--- config.mk ---
export PLATFORM = asap7
export DESIGN_NAME = prefix_adder
export DESIGN_NICKNAME = d
export VERILOG_FILES = /design/src/rtl/prefix_adder.sv
export SDC_FILE = /design/constraint.sdc
export NUM_CORES = 1
export LEC_CHECK = 0
export ABC_AREA = 1
export BUFFER_PORTS_ARGS = -buffer_cell BUFx2_ASAP7_75t_R
export CAP_MARGIN = 20
export CORE_ASPECT_RATIO = 1.75
export CORE_MARGIN = 1.2
export CORE_UTILIZATION = 40
export CORNER = WC
export CTS_BUF_LIST = BUFx8_ASAP7_75t_R
export DETAILED_ROUTE_END_ITERATION = 8
export PLACE_DENSITY = 0.62
export RECOVER_POWER = 25
export SYNTH_ARGS = -nofsm -noshare
export SYNTH_HDL_FRONTEND = slang
export SYNTH_SLANG_ARGS = --single-unit
export TNS_END_PERCENT = 5
--- constraint.sdc ---
# times in ps, capacitances in fF
create_clock -name clk -period 412 [get_ports clk]
set_clock_uncertainty 20 [all_clocks]
set_input_delay 123.6 -clock clk [delete_from_list [all_inputs] [get_ports clk]]
set_output_delay 123.6 -clock clk [all_outputs]
set_load 2 [all_outputs]
--- src/rtl/prefix_adder.sv ---
// rtl/prefix_adder.sv - registered Kogge-Stone adder with carry-in and carry-out
module prefix_adder #(
  parameter int WIDTH = 8
) (
  input  logic             clk,
  input  logic             rst,
  input  logic [WIDTH-1:0] term0,
  input  logic [WIDTH-1:0] term1,
  input  logic             cin,
  output logic [WIDTH-1:0] sum,
  output logic             cout
);

  // Node j of the network stands for bit position j-1; node 0 carries cin as a generate.
  localparam int NODES  = WIDTH + 1;
  localparam int LEVELS = (NODES > 1) ? $clog2(NODES) : 1;

  logic [WIDTH-1:0] p;
  logic [NODES-1:0] g_cur, p_cur, g_nxt, p_nxt;
  logic [WIDTH-1:0] sum_next;
  logic             cout_next;

  assign p = term0 ^ term1;

  always_comb begin
    g_cur = {term0 & term1, cin};
    p_cur = {p, 1'b0};
    g_nxt = '0;
    p_nxt = '0;
    for (int k = 0; k < LEVELS; k++) begin
      for (int j = 0; j < NODES; j++) begin
        if (j >= (1 << k)) begin
          g_nxt[j] = g_cur[j] | (p_cur[j] & g_cur[j - (1 << k)]);
          p_nxt[j] = p_cur[j] & p_cur[j - (1 << k)];
        end else begin
          g_nxt[j] = g_cur[j];
          p_nxt[j] = p_cur[j];
        end
      end
      g_cur = g_nxt;
      p_cur = p_nxt;
    end
    // After the last level g_cur[j] is the group generate from position -1 up to j-1.
    sum_next  = p ^ g_cur[WIDTH-1:0];
    cout_next = g_cur[WIDTH];
  end

  always_ff @(posedge clk) begin
    if (rst) begin
      sum  <= '0;
      cout <= 1'b0;
    end else begin
      sum  <= sum_next;
      cout <= cout_next;
    end
  end

endmodule

==> results of run 1 <==
final cells by class:
type / count / area (µm²) / share of cell area
Multi-Input combinational cell: 81 / 9.20 / 0.545
Sequential cell: 9 / 2.62 / 0.156
Timing Repair Buffer: 29 / 2.11 / 0.125
Tap cell: 54 / 1.57 / 0.0933
Inverter: 18 / 0.787 / 0.0467
Clock buffer: 3 / 0.525 / 0.0311
Clock inverter: 1 / 0.0437 / 0.00259
report_power, final:
group | internal [mW] | switching (mW)
clock network | 0.0196 | 0.00708
logic | 0.0147 | 0.0176
registers | 0.0234 | 0.000540
critical path: stages:
cell     delay [ps]
BUFx2            33
FAx1             43
INVx1            30
NAND2x1          31
AOI21x1          24
AOI21x1          26
OAI21x1          25
NOR2x2           19
cell usage after synthesis (all sizes together):
master and count:
XNOR2 5, FA 1, DFFHQN 9, AND2 8, OA21 5, XOR2 5
INV 18, OAI22 1, NAND2 15, NAND3 1, NOR2 17, AOI21 13
BUF 2, AO21 2, OAI21 7, OR3 1
per-stage QoR:
step | cells | total power, mW | worst slack (ps)
finish | 195 | 0.0831 | 74.8
CTS | 195 | 0.0841 | 72.9
global placement | 191 | 0.0569 | 10.4
global route | 195 | 0.0867 | 61.4
detailed placement | 191 | 0.0574 | 6.34
floorplan | 110 | 0.0491 | 49.2
sequential cells by signal, summed over array words and instances, names as in the netlist:
signal	cells
cout	1
sum	8
metal layers:
metal | up-vias | routed length [µm] | global-route usage
M1 | 399 | - | -
M2 | 443 | 58 | 0.0703
M3 | 35 | 115 | 0.0993
M4 | 17 | 20 | 0.0210
M5 | 0 | 18 | 0.0269
M6 | 0 | 0 | 0
M7 | - | 0 | 0
final timing paths:
kind	end	slack [ps]	depth (start not counted)
setup / recovery	sum[5]	75	8
hold / removal	sum[6]	68	2
kinds of logic (layout without fill, tap and decap cells):
kind of cell	Yosys count	in the layout
simple gates	42	42
compound gates	28	28
buf+inv	20	51
xor+xnor	10	10
flops	9	9
fa+ha+maj	1	1
==> reports/metrics.cfg, run 1 <==
[logic_synthesis]
yosys.cell_types.count=21
yosysWarnings=1
synth_top_cell_area_share=0.204
synth.area.top_cells=DFFHQNx1, AOI21x1, NAND2x1, NOR2x1, OAI21x1
synth_fa_ha_area_frac=0.0159
synth_compound_area_frac=0.247
seq_area_frac_synth=0.204
synth_comb_area_leader=simple AND/OR/NAND/NOR gates
ys_ff_latch=9
synthSimpleGateAreaFrac=0.328
synth_cells=110
syn_nets=130
synth.avg_cell_area_um2=0.117
yosysTopAreaCell=DFFHQNx1
synthXorXnorAreaFrac=0.126
syn-cell-area_um2=12.9

[timing]
max_slew_margin=0.716
fin_crit_ps=337
whs_ps=68.4
max_freq_ghz=2.97
final.setup.tns_ps=0
min_period_over_period=0.818
rsz0062_at_grt=false
hold_viol=0
slew_viol_final=0
setup_viol_count_final=0
worst_pin_slew_ps=90.8

[place]
dp_hpwl_um=206
gp_congestion=0.483
numPortBuffers=27
placed_cell_area_um2=16.3

[clock_network]
cts_setup_buffers=0
clkTransAtPathRegs_ps=16
cts_buffers=3
root_buffer=BUFx8
cts_max_level=1
cts.sinks=9
tritoncts=done
post_cts_resized=0
hold_buffers=0
cts_buffer_depth=2

[global_routing]
grt_pass1_wl_um=381
grt_util_all_layers=0.0451
grt_overflow=0
grt_pass1_vias=985
grt_max_degree=7

[worst_setup_path]
cp.required_ps=431
cp-startpoint=term0[0]
startpoint_type=input port
arrival_ps=356
end_kind=register
critPathMaxFanout=3
crit_type=input port to register

[layout]
final_core_util=0.549
post_route_cells_drive_above_1_share=0.426
final_common_cell=BUFx2
area_delta_synth_final_pct=31.2
diodes=0
layout_common_cells=BUFx2, INVx1, NAND2x1
fin_area_um2=16.9
nets=162
fillers=185

[routing]
first_pass_iters=2
via_per_inst=4.58
drt-initial-drc-count=5
wl_per_cell_um=1.09
drt-total-wl_um=212
num_vias=894
postRouteAntennaNets=0
drc_errors=0

[die]
chipWidth_um=6.69
die-area_um2=66.2
core_region_area_um2=30.7
die_h_um=9.90
rows=27
start_util=0.419
boundaryPins=28

[pwr]
p_per_area_nw_per_um2=4930
cellLeakagePower_nw=169
max-vdd-ir-drop_v=0.00189

[status]
status=complete, no violations

[flow_run]
maxCapViolCount=0

[worst_hold_path]
hp-start=rst
hold_path_class=input port to register

Note: power is estimated with default switching activity, not from simulation.
==> run 2, diff against run 1 <==
ABC_AREA = 0   (was 1)
CORE_ASPECT_RATIO = unset   (was 1.75)
PLACE_DENSITY = 0.63   (was 0.62)
clock period = 325 ps   (was 412 ps; I/O delays follow)
==> run 2 against run 1 <==
The run now ends with negative setup slack unresolved. Routed wire length up 0.47%. Critical endpoint is now cout. Critical path depth shrank 1. Cell count is 10% lower. Global-route usage grew 0.24 points. Worst hold slack worse by 0.53 ps. Total power up 31%. Non-clock buffer count increased by 24. Flip-flop and latch count stayed put. Synthesized cell count down 24%. Highest routed layer unchanged. Utilization is 14 points higher. Sequential share of layout area about the same. Setup slack got worse by 86 ps.
==> reports/metrics.cfg, run 2 <==
[layout]
final_core_util=0.686
area_delta_synth_final_pct=59.1
regMostFlops=sum
largest_reg_flops=8
largestRegisters=sum x8, cout x1
layout_common_cells=BUFx2, INVx1, DFFHQNx1
diodes=0
fin_area_um2=16.9
nets=160
final_common_cell=BUFx2
post_route_cells_drive_above_1_share=0.698
instances_no_fill=175

[clock_network]
cts_buffers=3
cts_max_level=1
cts.sinks=9
hold_buffers=0
root_buffer=BUFx8
cts_buffer_depth=2
clkTransAtPathRegs_ps=15
tritoncts=done

[logic_synthesis]
yosysMostFrequentCell=INVx1
yosys.cell_types.count=23
synth_cells=84
synth_top_cell_area_share=0.247
async_flop_share=0
syn_nets=104
synth_ff_type=DFFHQNx1
syn-cell-area_um2=10.6
seq_area_frac_synth=0.247
synth_commonest_cells=INVx1, DFFHQNx1, AND2x2
synth.area.top_cells=DFFHQNx1, XOR2x2, MAJx2, AND2x2, XNOR2x2
ys_ff_latch=9
yosysTopAreaCell=DFFHQNx1
synth.avg_cell_area_um2=0.127
yosysWarnings=1

[timing]
min_period_over_period=1.04
worst_slack_ps=-11.7
max_slew_margin=0.728
whs_ps=67.9
worst_pin_slew_ps=87.2
hold_viol=0
setup_viol_count_final=3
max_freq_ghz=2.97
final.setup.tns_ps=-12.9
rsz0062_at_grt=true
slew_viol_final=0
fin_crit_ps=337

[die]
chipWidth_um=7.55
rows=18
core_region_area_um2=24.7
die-area_um2=57.1
start_util=0.431
die_h_um=7.55
boundaryPins=28

[pwr]
max-vdd-ir-drop_v=0.00400
p_per_area_nw_per_um2=6420
fin_total_pwr_mw=0.109
cellLeakagePower_nw=204

[routing]
drt-initial-drc-count=6
wl_per_cell_um=1.22
first_pass_iters=2
postRouteAntennaNets=0
drt-total-wl_um=213
drc_errors=0
num_vias=885
via_per_inst=5.06

[global_routing]
grt_util_all_layers=0.0474
grt_pass1_vias=921
grt_pass1_wl_um=355
grt_max_degree=9
grt_overflow=0

[worst_hold_path]
hold_path_end=sum[6]
hp-start=rst
whs_path_depth=4
hold_path_class=input port to register

[worst_setup_path]
end_kind=register
startpoint_type=input port
arrival_ps=369
cp.required_ps=357
crit_type=input port to register
cp-startpoint=cin
critPathMaxFanout=3

[status]
status=complete, but fails checks
failed_checks=negative setup slack

[flow_run]
maxCapViolCount=0

[place]
numPortBuffers=27
dpl_worst_slack_ps=-96.0
placed_cell_area_um2=15.3
dp_hpwl_um=183
gp_congestion=0.461
placed_cells=170

## run 2: power by group
part | total, mW | switching, mW | internal, mW | leakage [nW]
logic | 0.0437 | 0.0170 | 0.0265 | 168
registers | 0.0311 | 0.000760 | 0.0303 | 25.9
clock network | 0.0337 | 0.00890 | 0.0248 | 10.3
## run 2: area by class of cell
class                      count  area (µm²)
clock inverter                 1      0.0437
tap                           36        1.05
clock buffer                   3       0.525
multi-input combinational     62        7.26
timing repair buffer          53        4.93
sequential                     9        2.62
inverter                      11       0.481
fill                         153        7.76
## run 2: how the worst max path moves through the flow
stage,endpoint,slack (ps),cells after the start
2_1_floorplan,cout,-79,6
3_3_place_gp,sum[3],-94,7
3_5_place_dp,cout,-96,7
4_1_cts,cout,-13,7
5_1_grt,cout,-18,7
6_report,cout,-12,7
## run 2: cells by family after synthesis
logic type / share of synthesized area
XOR/XNOR: 0.151
AO/OA/AOI/OAI: 0.251
buffers and inverters: 0.0700
adder cells (fa/ha/maj): 0.106
AND/OR/NAND/NOR: 0.176
flip-flops: 0.247
## run 2: critical path: stages
cell and delay [ps]:
BUFx12f 20, BUFx6f 25, OA22x2 38, AO221x1 42, OA211x2 56, OR2x2 41
OA211x2 48
## run 2: what timing repair did
| item | 4_1_cts | 5_1_grt |
|---|---|---|
| pin swaps | 12 | 4 |
| resized for setup | 18 | 1 |
| endpoints found under the setup margin | 6 | 6 |
| setup buffers | 1 | 0 |
## run 2: layer usage
layer	wire length, µm	up-vias	global-route usage
M1	-	393	-
M2	75	437	0.0837
M3	103	39	0.100
M4	14	16	0.0108
M5	19	0	0.0368
M6	0	0	0
M7	0	-	0
